===== src/rtl/i2c_eeprom_target.sv =====
// I2C target emulating a 24C02-style 256x8 EEPROM; SCL/SDA are oversampled by clk.
// Open-drain SDA: sda_oe=1 pulls the line low, the block never drives it high.
`timescale 1ns/1ps
module i2c_eeprom_target #(
   parameter logic [6:0] DEV_ADDR = 7'h50
) (
   input  logic       clk,
   input  logic       reset,
   input  logic       scl_in,
   input  logic       sda_in,
   output logic       sda_oe,
   output logic [7:0] mem_addr,
   output logic [7:0] mem_wdata,
   output logic       mem_we,
   output logic       mem_re,
   input  logic [7:0] mem_rdata,
   output logic       busy,
   output logic       stop_det
);

   typedef enum logic [2:0] {IDLE, ADDR, ACK_W, RX, ACK_R, TX, MACK} state_t;

   state_t     state, state_n;
   logic       scl_p0, scl_p1, scl_p2;
   logic       sda_p0, sda_p1, sda_p2;
   logic       scl_rise, scl_fall, start_cond, stop_cond;
   logic [3:0] cnt, cnt_n;
   logic [7:0] shreg, shreg_n;
   logic [7:0] ptr, ptr_n;
   logic [7:0] rx_byte;
   logic       ack_ph, ack_ph_n;
   logic       first_byte, first_n;
   logic       re_d;
   logic       oe_n, we_n, re_n, busy_n, stop_n;
   logic [7:0] wdata_n;

   // stage p0/p1: synchronisers, p2: previous sample for edge detection
   always_ff @(posedge clk or posedge reset) begin
      if (reset) begin
         scl_p0 <= 1'b1;
         scl_p1 <= 1'b1;
         scl_p2 <= 1'b1;
         sda_p0 <= 1'b1;
         sda_p1 <= 1'b1;
         sda_p2 <= 1'b1;
      end else begin
         scl_p0 <= scl_in;
         scl_p1 <= scl_p0;
         scl_p2 <= scl_p1;
         sda_p0 <= sda_in;
         sda_p1 <= sda_p0;
         sda_p2 <= sda_p1;
      end
   end

   assign scl_rise   = scl_p1 & ~scl_p2;
   assign scl_fall   = ~scl_p1 & scl_p2;
   assign start_cond = scl_p1 & scl_p2 & sda_p2 & ~sda_p1;
   assign stop_cond  = scl_p1 & scl_p2 & ~sda_p2 & sda_p1;
   assign rx_byte    = {shreg[6:0], sda_p1};
   assign mem_addr   = ptr;

   always_ff @(posedge clk or posedge reset) begin
      if (reset) begin
         state      <= IDLE;
         cnt        <= 4'd0;
         shreg      <= 8'd0;
         ptr        <= 8'd0;
         ack_ph     <= 1'b0;
         first_byte <= 1'b0;
         re_d       <= 1'b0;
         sda_oe     <= 1'b0;
         mem_wdata  <= 8'd0;
         mem_we     <= 1'b0;
         mem_re     <= 1'b0;
         busy       <= 1'b0;
         stop_det   <= 1'b0;
      end else begin
         state      <= state_n;
         cnt        <= cnt_n;
         shreg      <= shreg_n;
         ptr        <= ptr_n;
         ack_ph     <= ack_ph_n;
         first_byte <= first_n;
         re_d       <= mem_re;
         sda_oe     <= oe_n;
         mem_wdata  <= wdata_n;
         mem_we     <= we_n;
         mem_re     <= re_n;
         busy       <= busy_n;
         stop_det   <= stop_n;
      end
   end

   always_comb begin
      state_n  = state;
      cnt_n    = cnt;
      shreg_n  = shreg;
      ptr_n    = ptr;
      ack_ph_n = ack_ph;
      first_n  = first_byte;
      oe_n     = sda_oe;
      wdata_n  = mem_wdata;
      we_n     = 1'b0;
      re_n     = 1'b0;
      busy_n   = busy;
      stop_n   = 1'b0;

      // pointer advances on the cycle after a write strobe; read data lands one cycle after mem_re
      if (mem_we) ptr_n = ptr + 8'd1;
      if (re_d) shreg_n = mem_rdata;

      if (stop_cond) begin
         state_n  = IDLE;
         oe_n     = 1'b0;
         busy_n   = 1'b0;
         stop_n   = 1'b1;
         ack_ph_n = 1'b0;
      end else if (start_cond) begin
         state_n  = ADDR;
         cnt_n    = 4'd0;
         oe_n     = 1'b0;
         ack_ph_n = 1'b0;
      end else begin
         case (state)
            ADDR: if (scl_rise) begin
               shreg_n = rx_byte;
               cnt_n   = cnt + 4'd1;
               if (cnt == 4'd7) begin
                  cnt_n = 4'd0;
                  if (rx_byte[7:1] != DEV_ADDR) begin
                     state_n = IDLE;
                     busy_n  = 1'b0;
                  end else if (rx_byte[0]) begin
                     state_n = ACK_R;
                     busy_n  = 1'b1;
                     re_n    = 1'b1;
                  end else begin
                     state_n = ACK_W;
                     busy_n  = 1'b1;
                     first_n = 1'b1;
                  end
               end
            end
            ACK_W: if (scl_fall) begin
               if (!ack_ph) begin
                  oe_n     = 1'b1;
                  ack_ph_n = 1'b1;
               end else begin
                  oe_n     = 1'b0;
                  ack_ph_n = 1'b0;
                  cnt_n    = 4'd0;
                  state_n  = RX;
               end
            end
            RX: if (scl_rise) begin
               shreg_n = rx_byte;
               cnt_n   = cnt + 4'd1;
               if (cnt == 4'd7) begin
                  cnt_n   = 4'd0;
                  state_n = ACK_W;
                  if (first_byte) begin
                     ptr_n   = rx_byte;
                     first_n = 1'b0;
                  end else begin
                     we_n    = 1'b1;
                     wdata_n = rx_byte;
                  end
               end
            end
            ACK_R: if (scl_fall) begin
               if (!ack_ph) begin
                  oe_n     = 1'b1;
                  ack_ph_n = 1'b1;
               end else begin
                  oe_n     = ~shreg[7];
                  shreg_n  = {shreg[6:0], 1'b0};
                  cnt_n    = 4'd1;
                  ack_ph_n = 1'b0;
                  state_n  = TX;
               end
            end
            TX: if (scl_fall) begin
               if (cnt == 4'd8) begin
                  // pointer moves past the byte just sent, whether the master ACKs or not
                  oe_n    = 1'b0;
                  cnt_n   = 4'd0;
                  ptr_n   = ptr + 8'd1;
                  state_n = MACK;
               end else begin
                  oe_n    = ~shreg[7];
                  shreg_n = {shreg[6:0], 1'b0};
                  cnt_n   = cnt + 4'd1;
               end
            end
            MACK: begin
               if (!ack_ph) begin
                  if (scl_rise) begin
                     if (sda_p1) begin
                        state_n = IDLE;
                        busy_n  = 1'b0;
                     end else begin
                        re_n     = 1'b1;
                        ack_ph_n = 1'b1;
                     end
                  end
               end else if (scl_fall) begin
                  oe_n     = ~shreg[7];
                  shreg_n  = {shreg[6:0], 1'b0};
                  cnt_n    = 4'd1;
                  ack_ph_n = 1'b0;
                  state_n  = TX;
               end
            end
            default: ;
         endcase
      end
   end

endmodule


===== config.mk =====
export PLATFORM = asap7
export DESIGN_NAME = i2c_eeprom_target
export DESIGN_NICKNAME = d
export VERILOG_FILES = /design/src/rtl/i2c_eeprom_target.sv
export SDC_FILE = /design/constraint.sdc
export NUM_CORES = 1
export LEC_CHECK = 0
export ABC_AREA = 1
export BUFFER_PORTS_ARGS = -buffer_cell BUFx4_ASAP7_75t_R
export CAP_MARGIN = 20
export CORE_MARGIN = 1
export CORE_UTILIZATION = 50
export CORNER = BC
export DETAILED_ROUTE_END_ITERATION = 8
export GPL_TIMING_DRIVEN = 0
export PLACE_DENSITY = 0.71
export SLEW_MARGIN = 20
export SYNTH_ARGS = -nofsm -noshare
export SYNTH_HDL_FRONTEND = slang
export SYNTH_SLANG_ARGS = --single-unit

===== constraint.sdc =====
# times in ps, capacitances in fF
create_clock -name clk -period 425 [get_ports clk]
set_clock_uncertainty 15 [all_clocks]
set_input_delay 63.75 -clock clk [delete_from_list [all_inputs] [get_ports clk]]
set_output_delay 63.75 -clock clk [all_outputs]
set_load 3 [all_outputs]

==> results of run 1 <==
-- path summary, 6_finish.rpt --
| check | start | end | slack, ps | cells past startpoint |
|---|---|---|---|---|
| setup / recovery | state[2]$_DFFE_PP0P_ | shreg[6]$_DFF_PP0_ | 176 | 8 |
| hold / removal | scl_in | scl_p0$_DFF_PP1_ | 7 | 1 |
| setup reg to reg | state[2]$_DFFE_PP0P_ | shreg[6]$_DFF_PP0_ | 176 | 8 |
| hold reg to reg | scl_p0$_DFF_PP1_ | scl_p1$_DFF_PP1_ | 17 | 1 |
| max in group asynchronous | reset | scl_p2$_DFF_PP1_ | 297 | 2 |
| min in group asynchronous | reset | state[2]$_DFFE_PP0P_ | 40 | 2 |
-- layer usage --
metal | track usage | share of wire
M2 | 0.174 | 0.38
M3 | 0.172 | 0.52
M4 | 0.0195 | 0.070
M5 | 0.0160 | 0.023
M6 | 0 | 0
M7 | 0 | 0
-- report_power, final --
group          internal, mW  switching, mW
Clock                0.0227         0.0558
Sequential            0.145         0.0330
Combinational        0.0797          0.127
-- logic make-up (layout without fill, tap and decap cells) --
| group | count (synthesis) | in the layout |
|---|---|---|
| AO/OA/AOI/OAI | 100 | 100 |
| XOR/XNOR | 8 | 8 |
| buffers and inverters | 67 | 107 |
| flip-flops | 45 | 45 |
| other | 1 | 45 |
| AND/OR/NAND/NOR | 150 | 150 |
-- stage by stage --
step / power [mW] / area, µm² / hold WS, ps / utilization / worst slack [ps]
2_1_floorplan: 0.360 / 50.2 / 15.8 / - / 198
3_3_place_gp: 0.387 / 55.6 / 16.2 / 0.585 / 174
5_1_grt: 0.481 / 56.2 / 3.54 / 0.592 / 166
6_report: 0.463 / 56.2 / 7.03 / 0.592 / 176
4_1_cts: 0.465 / 56.2 / 6.09 / 0.592 / 178
3_5_place_dp: 0.389 / 55.6 / 16.8 / 0.585 / 185
-- placed cells by master, fill, tap and decap left out, drive strengths merged, types with 3 or more instances in the layout --
cell type	synthesis	routed
NOR3	4	4
NAND3	11	11
OAI22	6	6
OR2	3	3
AND3	7	7
XOR2	7	7
AOI21	19	19
INV	58	60
AND2	6	6
OAI21	25	25
BUF	9	47
NOR2	54	54
AO21	39	39
AND4	5	5
DFFASRHQN	45	45
TIEHI	1	45
OA21	6	6
NAND2	58	58
-- registers in the layout, summed over array words and instances, names as in the netlist, 3 cells and up --
| signal | count |
|---|---|
| mem_wdata | 8 |
| shreg | 8 |
| state | 3 |
| mem_addr | 8 |
| cnt | 4 |
-- cells in the mapped netlist, types with 4 or more instances --
master,count,share of area
AOI21x1,19,0.046
NOR2x2,7,0.021
AO21x1,39,0.071
NAND2x2,8,0.024
NAND2x1,50,0.091
NOR2x1,47,0.085
NAND3x1,10,0.033
AND3x1,6,0.011
INVx1,51,0.046
OAI22x1,6,0.018
DFFASRHQNx1,45,0.35
AND4x1,5,0.011
OAI21x1,25,0.060
AND2x2,6,0.011
INVx2,4,0.0048
XOR2x2,7,0.023
NOR3x1,4,0.013
OA21x2,6,0.013
-- area by class of cell --
class	instances	area, µm²
Fill cell	565	38.8
Inverter	58	2.83
Tap cell	72	2.10
Multi-Input combinational cell	258	27.4
Tie cell	45	1.97
Sequential cell	45	17.1
Clock inverter	2	0.175
Timing Repair Buffer	32	3.27
Clock buffer	6	0.437
Buffer	9	1.04
-- worst register-to-register path, delay by kind of cell, from the launching register on --
kind                   cells  stage delay (ps)
AOI/OAI and AO/OA          1               27
buffers and inverters      1               25
DFF                        1               58
and+or+nand+nor            6              110
==> results.json, run 1 <==
{
  "synth-compound-area-share": 0.221,
  "crit_top_cell": "NAND2x2",
  "synthSimpleGateAreaFrac": 0.319,
  "grt_pass1_wl_um": 1420,
  "synth_ff_type": "DFFASRHQNx1",
  "drive_above_1_share": 0.218,
  "grt_usage": 0.0788,
  "cts_made_buffers": 5,
  "crit_arrival_ps": 262,
  "slowest_stage": "DFFASRHQNx1",
  "rsz0062_at_grt": "false",
  "vdd_drop_max_v": 0.00253,
  "wl_m4_um": 61,
  "synth-xor-area-share": 0.0266,
  "clock.fmax_mhz": 4020,
  "maxCapViolations": 0,
  "drt_iter0_drc": 85,
  "status": "completed",
  "path_class": "reg -> reg",
  "holdCritPathClass": "in -> reg",
  "hold_viol": 0,
  "avgSynthCellArea_um2": 0.130,
  "areaGrowthSynthToFinish_pct": 16.4,
  "worstPathCellList": "BUFx6f -> NAND2x2 -> NOR2x2 -> AOI21x1 -> AND2x2 -> NAND2x2 -> OR2x2 -> NAND2x1",
  "cts_hold_buf": 0,
  "fin_cells": 527,
  "power.density_mw_per_mm2": 8240,
  "clock_path_buffers": 2,
  "dp_hpwl_um": 690,
  "synthAdderAreaFrac": 0,
  "ys_warn_count": 1,
  "clk_latency_ps": 42,
  "path_clk_slew_ps": 34,
  "dr.pass1.iters": 3,
  "drc": 0,
  "cts_tree": "built",
  "setup_viol": 0,
  "std_cell_rows": 36,
  "worstMarginPinSlew_ps": 156,
  "dieArea_um2": 140,
  "p_leak_nw": 32.1,
  "overflow": 0,
  "place_congestion": 0.556,
  "period_needed_ps": 249,
  "num_antenna_cells": 0,
  "wl_m2_um": 331,
  "dp_cells": 519,
  "crit_path_start_kind": "flop",
  "cp_max_fo": 10,
  "core_area_um2": 95.0,
  "port_buffers": 32,
  "cts_max_level": 2,
  "cp_slowest_stage_delay_ps": 58,
  "critPathBufInv": 1,
  "route.m3.wl_um": 453,
  "cts_setup_buffers": 0,
  "final.setup.tns_ps": 0,
  "start_util": 0.509,
  "syn_area_um2": 48.3,
  "final_nets": 466,
  "cts_sinks": 45,
  "via_per_inst": 6.26,
  "dr_total_vias": 3298,
  "period_share": 0.586,
  "ios": 33,
  "cts_root_buffer": "BUFx2",
  "wl_per_cell_um": 1.64,
  "die_w_um": 11.8,
  "postSynthCellCount": 371,
  "end_kind": "flop",
  "grt_max_degree": 46,
  "required_ps": 438,
  "synth_comb_area_leader": "simple AND/OR/NAND/NOR gates",
  "cts_resized": 0,
  "totalWireLength_um": 866,
  "synth-async-reset-ratio": 1.00,
  "ys_seq_area_frac": 0.353,
  "die_y_um": 11.8,
  "synth_seq_cells": 45,
  "synth_cell_types": 35,
  "grt_pass1_vias": 3102,
  "ant_nets": 0,
  "crit_family": "simple AND/OR/NAND/NOR gates",
  "slew_headroom": 0.514,
  "drv_slew": 0
}
Power figures use the tool's default switching activity.
==> run 2, diff against run 1 <==
--- a/config.mk
+++ b/config.mk
@@ -13,7 +13,7 @@
 export CORNER = BC
 export DETAILED_ROUTE_END_ITERATION = 8
 export GPL_TIMING_DRIVEN = 0
-export PLACE_DENSITY = 0.71
+export PLACE_DENSITY = 0.73
 export SLEW_MARGIN = 20
 export SYNTH_ARGS = -nofsm -noshare
 export SYNTH_HDL_FRONTEND = slang
==> constraint.sdc (replaced) <==
# times in ps, capacitances in fF
create_clock -name clk -period 210 [get_ports clk]
set_clock_uncertainty 15 [all_clocks]
set_input_delay 31.5 -clock clk [delete_from_list [all_inputs] [get_ports clk]]
set_output_delay 31.5 -clock clk [all_outputs]
set_load 3 [all_outputs]
==> results.json, run 2 (synthesis results as in run 1) <==
{
  "p_leak_nw": 43.2,
  "vdd_drop_max_v": 0.00534,
  "layout_commonest_cell": "BUFx3",
  "die_y_um": 11.8,
  "holdCritPathClass": "in -> reg",
  "required_ps": 223,
  "num_antenna_cells": 0,
  "clk_latency_ps": 42,
  "place_congestion": 0.562,
  "clock_path_buffers": 2,
  "whs_ps": 2.96,
  "port_buffers": 32,
  "r2r-end": "shreg[6]$_DFF_PP0_",
  "cts_made_buffers": 5,
  "ant_nets": 0,
  "start_util": 0.509,
  "clock.fmax_mhz": 4590,
  "crit_path_start_kind": "flop",
  "power.density_mw_per_mm2": 16300,
  "maxCapViolations": 0,
  "pre_cts_ws_ps": -27.3,
  "most-common-layout-cells": "BUFx3, DFFASRHQNx1, TIEHIx1, NAND2x1, INVx1",
  "r2r_setup_slack_ps": -8,
  "overflow": 0,
  "period_share": 1.04,
  "cts_root_buffer": "BUFx2",
  "slew_headroom": 0.522,
  "areaGrowthSynthToFinish_pct": 33.9,
  "ios": 33,
  "period_needed_ps": 218,
  "wl_per_cell_um": 1.64,
  "dr_total_vias": 3634,
  "grt_pass1_vias": 3399,
  "end_kind": "flop",
  "dieArea_um2": 140,
  "dp_hpwl_um": 696,
  "failed_checks": "setup timing",
  "cts_tree": "built",
  "via_per_inst": 6.11,
  "worstRegToRegCells": 9,
  "die_w_um": 11.8,
  "path_clk_slew_ps": 32,
  "drv_slew": 0,
  "grt_max_degree": 46,
  "cts_sinks": 45,
  "crit_arrival_ps": 231,
  "hold_viol": 0,
  "crit_end": "shreg[6]$_DFF_PP0_",
  "setup_ws_ps": -7.73,
  "core_area_um2": 95.0,
  "drive_above_1_share": 0.375,
  "setup_viol": 17,
  "path_class": "reg -> reg",
  "std_cell_rows": 36,
  "drt_iter0_drc": 81,
  "rsz0062_at_grt": "true",
  "grt_usage": 0.0879,
  "dr.pass1.iters": 3,
  "status": "finished with violations",
  "final_nets": 534,
  "grt_pass1_wl_um": 1580,
  "cp_max_fo": 4,
  "totalWireLength_um": 977,
  "cts_max_level": 2,
  "worstMarginPinSlew_ps": 153,
  "drc": 0,
  "r2r_start": "state[2]$_DFFE_PP0P_",
  "crit_start": "state[2]$_DFFE_PP0P_"
}
==> run 2: changes by cell type in the layout (fill, tap and decap cells not counted), moves of 6 or more <==
cell and delta:
BUFx2 +9, NAND2x2 +6, BUFx3 +46, NAND2x1 -6, NOR2x2 +11, INVx1 -8, BUFx6f +10, NOR2x1 -11
==> run 2: worst min-delay path by stage <==
stage,depth (start not counted),start,endpoint,slack [ps]
2_1_floorplan,0,scl_in,scl_p0$_DFF_PP1_,7
3_3_place_gp,1,scl_p0$_DFF_PP1_,scl_p1$_DFF_PP1_,16
3_5_place_dp,1,sda_p0$_DFF_PP1_,sda_p1$_DFF_PP1_,17
4_1_cts,4,mem_rdata[3],shreg[3]$_DFF_PP0_,2
5_1_grt,4,mem_rdata[3],shreg[3]$_DFF_PP0_,0.1
6_report,4,mem_rdata[3],shreg[3]$_DFF_PP0_,3
==> run 2: layout make-up <==
| type | count | area, µm² |
|---|---|---|
| tie cells | 45 | 1.97 |
| fillers | 518 | 30.3 |
| clock buffers | 6 | 0.598 |
| inverters | 58 | 3.05 |
| clock inverters | 2 | 0.190 |
| multi-input cells | 258 | 28.9 |
| well taps | 72 | 2.10 |
| repair buffers | 101 | 9.83 |
| plain buffers | 8 | 1.04 |
| flip-flops and latches | 45 | 17.1 |
==> run 2: timing repair <==
action | in CTS | in global routing
hold buffers | 9 | 0
gates cloned | 1 | 1
endpoints found under the hold margin | 5 | 0
setup buffers | 54 | 5
setup endpoints to repair | 33 | 33
pin swaps | 28 | 19
resized for setup | 28 | 16
==> run 2: through the flow <==
stage | cells | util | power [mW] | setup TNS, ps | cell area, µm²
after floorplan | 415 | - | 0.730 | -198 | 50.6
after global placement | 519 | 0.589 | 0.784 | -596 | 56.0
after detailed placement | 519 | 0.590 | 0.788 | -626 | 56.0
after CTS | 591 | 0.671 | 1.04 | -53.0 | 63.7
after global routing | 595 | 0.681 | 1.09 | -242 | 64.7
final | 595 | 0.681 | 1.06 | -87.4 | 64.7
==> run 2: worst max-delay path, cell delays in order, from the launching register on <==
cell and delay [ps]:
DFFASRHQNx1 53, BUFx3 21, INVx4 9, NAND3x2 18
NOR2x2 13, NAND2x2 15, BUFx6f 15, AND4x1 22
AOI21x1 8, NAND2x1 10
==> run 2: routing by layer <==
| layer | part of all wire | up-vias | routed length, µm | GRT usage |
|---|---|---|---|---|
| M5 | 0.020 | 0 | 20 | 0.0151 |
| M1 | - | 1445 | - | - |
| M7 | 0 | - | 0 | 0 |
| M3 | 0.54 | 158 | 523 | 0.194 |
| M6 | 0 | 0 | 0 | 0 |
| M2 | 0.38 | 2000 | 369 | 0.197 |
| M4 | 0.064 | 31 | 63 | 0.0189 |
==> run 2: power breakdown <==
part           total (mW)  internal (mW)  switching, mW
Sequential          0.366          0.294         0.0724
Clock               0.187         0.0728          0.114
Combinational       0.503          0.217          0.286
Total                1.06          0.583          0.473
==> run 3, diff against run 2 <==
--- a/config.mk
+++ b/config.mk
@@ -9,11 +9,11 @@
 export BUFFER_PORTS_ARGS = -buffer_cell BUFx4_ASAP7_75t_R
 export CAP_MARGIN = 20
 export CORE_MARGIN = 1
-export CORE_UTILIZATION = 50
+export CORE_UTILIZATION = 40
 export CORNER = BC
 export DETAILED_ROUTE_END_ITERATION = 8
 export GPL_TIMING_DRIVEN = 0
-export PLACE_DENSITY = 0.73
+export HOLD_SLACK_MARGIN = 10.0
 export SLEW_MARGIN = 20
 export SYNTH_ARGS = -nofsm -noshare
 export SYNTH_HDL_FRONTEND = slang
==> results.json, run 3 (synthesis results as in run 1) <==
{
  "std_cell_rows": 40,
  "die_y_um": 13.0,
  "whs_ps": 5.54,
  "dieArea_um2": 169,
  "cts_tree": "built",
  "dr.pass1.iters": 3,
  "p_total_mw": 1.04,
  "period_share": 1.02,
  "crit_arrival_ps": 232,
  "required_ps": 227,
  "core_area_um2": 118,
  "period_needed_ps": 215,
  "ios": 33,
  "power.density_mw_per_mm2": 16000,
  "route.m3.wl_um": 517,
  "nFillCells": 645,
  "num_antenna_cells": 0,
  "port_buffers": 32,
  "setup_viol": 11,
  "holdCritPathClass": "in -> async",
  "via_per_inst": 5.96,
  "drt_iter0_drc": 67,
  "drv_slew": 0,
  "grt_pass1_vias": 3471,
  "layout_commonest_cell": "BUFx3",
  "most-common-layout-cells": "BUFx3, DFFASRHQNx1, TIEHIx1, INVx1, NAND2x1",
  "totalWireLength_um": 997,
  "worstMarginPinSlew_ps": 165,
  "status": "finished with violations",
  "grt_usage": 0.0757,
  "maxCapViolations": 0,
  "wl_per_cell_um": 1.64,
  "cts_root_buffer": "BUFx4",
  "setup_ws_ps": -4.78,
  "p_leak_nw": 43.4,
  "dr_total_vias": 3629,
  "pre_cts_ws_ps": -27.1,
  "drc": 0,
  "crit_path_start_kind": "flop",
  "clock_path_buffers": 2,
  "cts_max_level": 2,
  "worstRegToRegCells": 11,
  "slew_headroom": 0.484,
  "drive_above_1_share": 0.372,
  "r2r_setup_slack_ps": -5,
  "areaGrowthSynthToFinish_pct": 34.7,
  "final_nets": 540,
  "failed_checks": "setup timing",
  "cts_made_buffers": 5,
  "end_kind": "flop",
  "ant_nets": 0,
  "grt_pass1_wl_um": 1640,
  "path_class": "reg -> reg",
  "start_util": 0.408,
  "clock.fmax_mhz": 4660,
  "vdd_drop_max_v": 0.00833,
  "grt_max_degree": 46,
  "clk_latency_ps": 45,
  "r2r-end": "state[1]$_DFFE_PP0P_",
  "cp_max_fo": 7,
  "wl_m4_um": 66,
  "r2r_start": "state[0]$_DFFE_PP0P_",
  "rsz0062_at_grt": "true",
  "overflow": 0,
  "path_clk_slew_ps": 21,
  "dp_hpwl_um": 714,
  "cts_sinks": 45,
  "wl_m2_um": 393,
  "die_w_um": 13.0,
  "place_congestion": 0.531,
  "hold_viol": 0
}
run 3: cell count changes in the layout (fill, tap and decap cells not counted), sizes merged:
cell / previous run / this run
BUF: 115 / 121
run 3: critical path, stage by stage (launching register included):
cell and delay, ps:
DFFASRHQNx1 44, BUFx12 22, INVx11 8, NOR2x2 10, NAND2x2 16, BUFx3 17, NOR2x1 7, NOR2x1 11
NAND2x1 9, OAI21x1 20, NAND3x1 10, NAND2x1 10
run 3: layout make-up:
class | count | area, µm² | area share
Buffer | 9 | 1.12 | 0.0172
Clock buffer | 6 | 0.583 | 0.00896
Clock inverter | 2 | 0.175 | 0.00269
Inverter | 58 | 3.02 | 0.0464
Multi-Input combinational cell | 258 | 28.7 | 0.441
Sequential cell | 45 | 17.1 | 0.262
Tap cell | 80 | 2.33 | 0.0358
Tie cell | 45 | 1.97 | 0.0302
Timing Repair Buffer | 106 | 10.1 | 0.156
run 3: timing repair:
action / in CTS / in global routing
setup buffers: 46 / 11
endpoints found under the setup margin: 34 / 29
hold buffers: 16 / 0
pin swaps: 35 / 26
resized for setup: 23 / 13
endpoints found under the hold margin: 10 / 0
gates cloned: 1 / 0
run 3: worst max-delay path by stage:
stage	depth (start not counted)	slack, ps	start	end
final	11	-5	state[0]$_DFFE_PP0P_	state[1]$_DFFE_PP0P_
after global routing	11	-11	state[0]$_DFFE_PP0P_	state[1]$_DFFE_PP0P_
after floorplan	8	-12	state[2]$_DFFE_PP0P_	shreg[5]$_DFF_PP0_
after CTS	11	-3	state[0]$_DFFE_PP0P_	state[2]$_DFFE_PP0P_
after global placement	11	-27	state[0]$_DFFE_PP0P_	cnt[0]$_DFFE_PP0P_
after detailed placement	8	-27	state[2]$_DFFE_PP0P_	shreg[5]$_DFF_PP0_
run 3: through the flow:
step	instances	setup TNS (ps)	cell area [µm²]	util
after floorplan	415	-198	50.6	-
after global placement	527	-675	56.2	0.475
after detailed placement	527	-634	56.2	0.475
after CTS	598	-20.8	63.7	0.538
after global routing	609	-127	65.1	0.550
final	609	-27.0	65.1	0.550
run 3: report_power, final:
group | leakage [nW] | internal (mW) | total (mW) | switching, mW
clock network | 0.554 | 0.0700 | 0.184 | 0.114
logic | 38.0 | 0.211 | 0.494 | 0.283
registers | 4.81 | 0.294 | 0.361 | 0.0677
run 3: layer usage:
layer  track usage  part of all wire
M2           0.172              0.39
M3           0.161              0.52
M4          0.0203             0.066
M5          0.0153             0.020
M6               0                 0
M7               0                 0
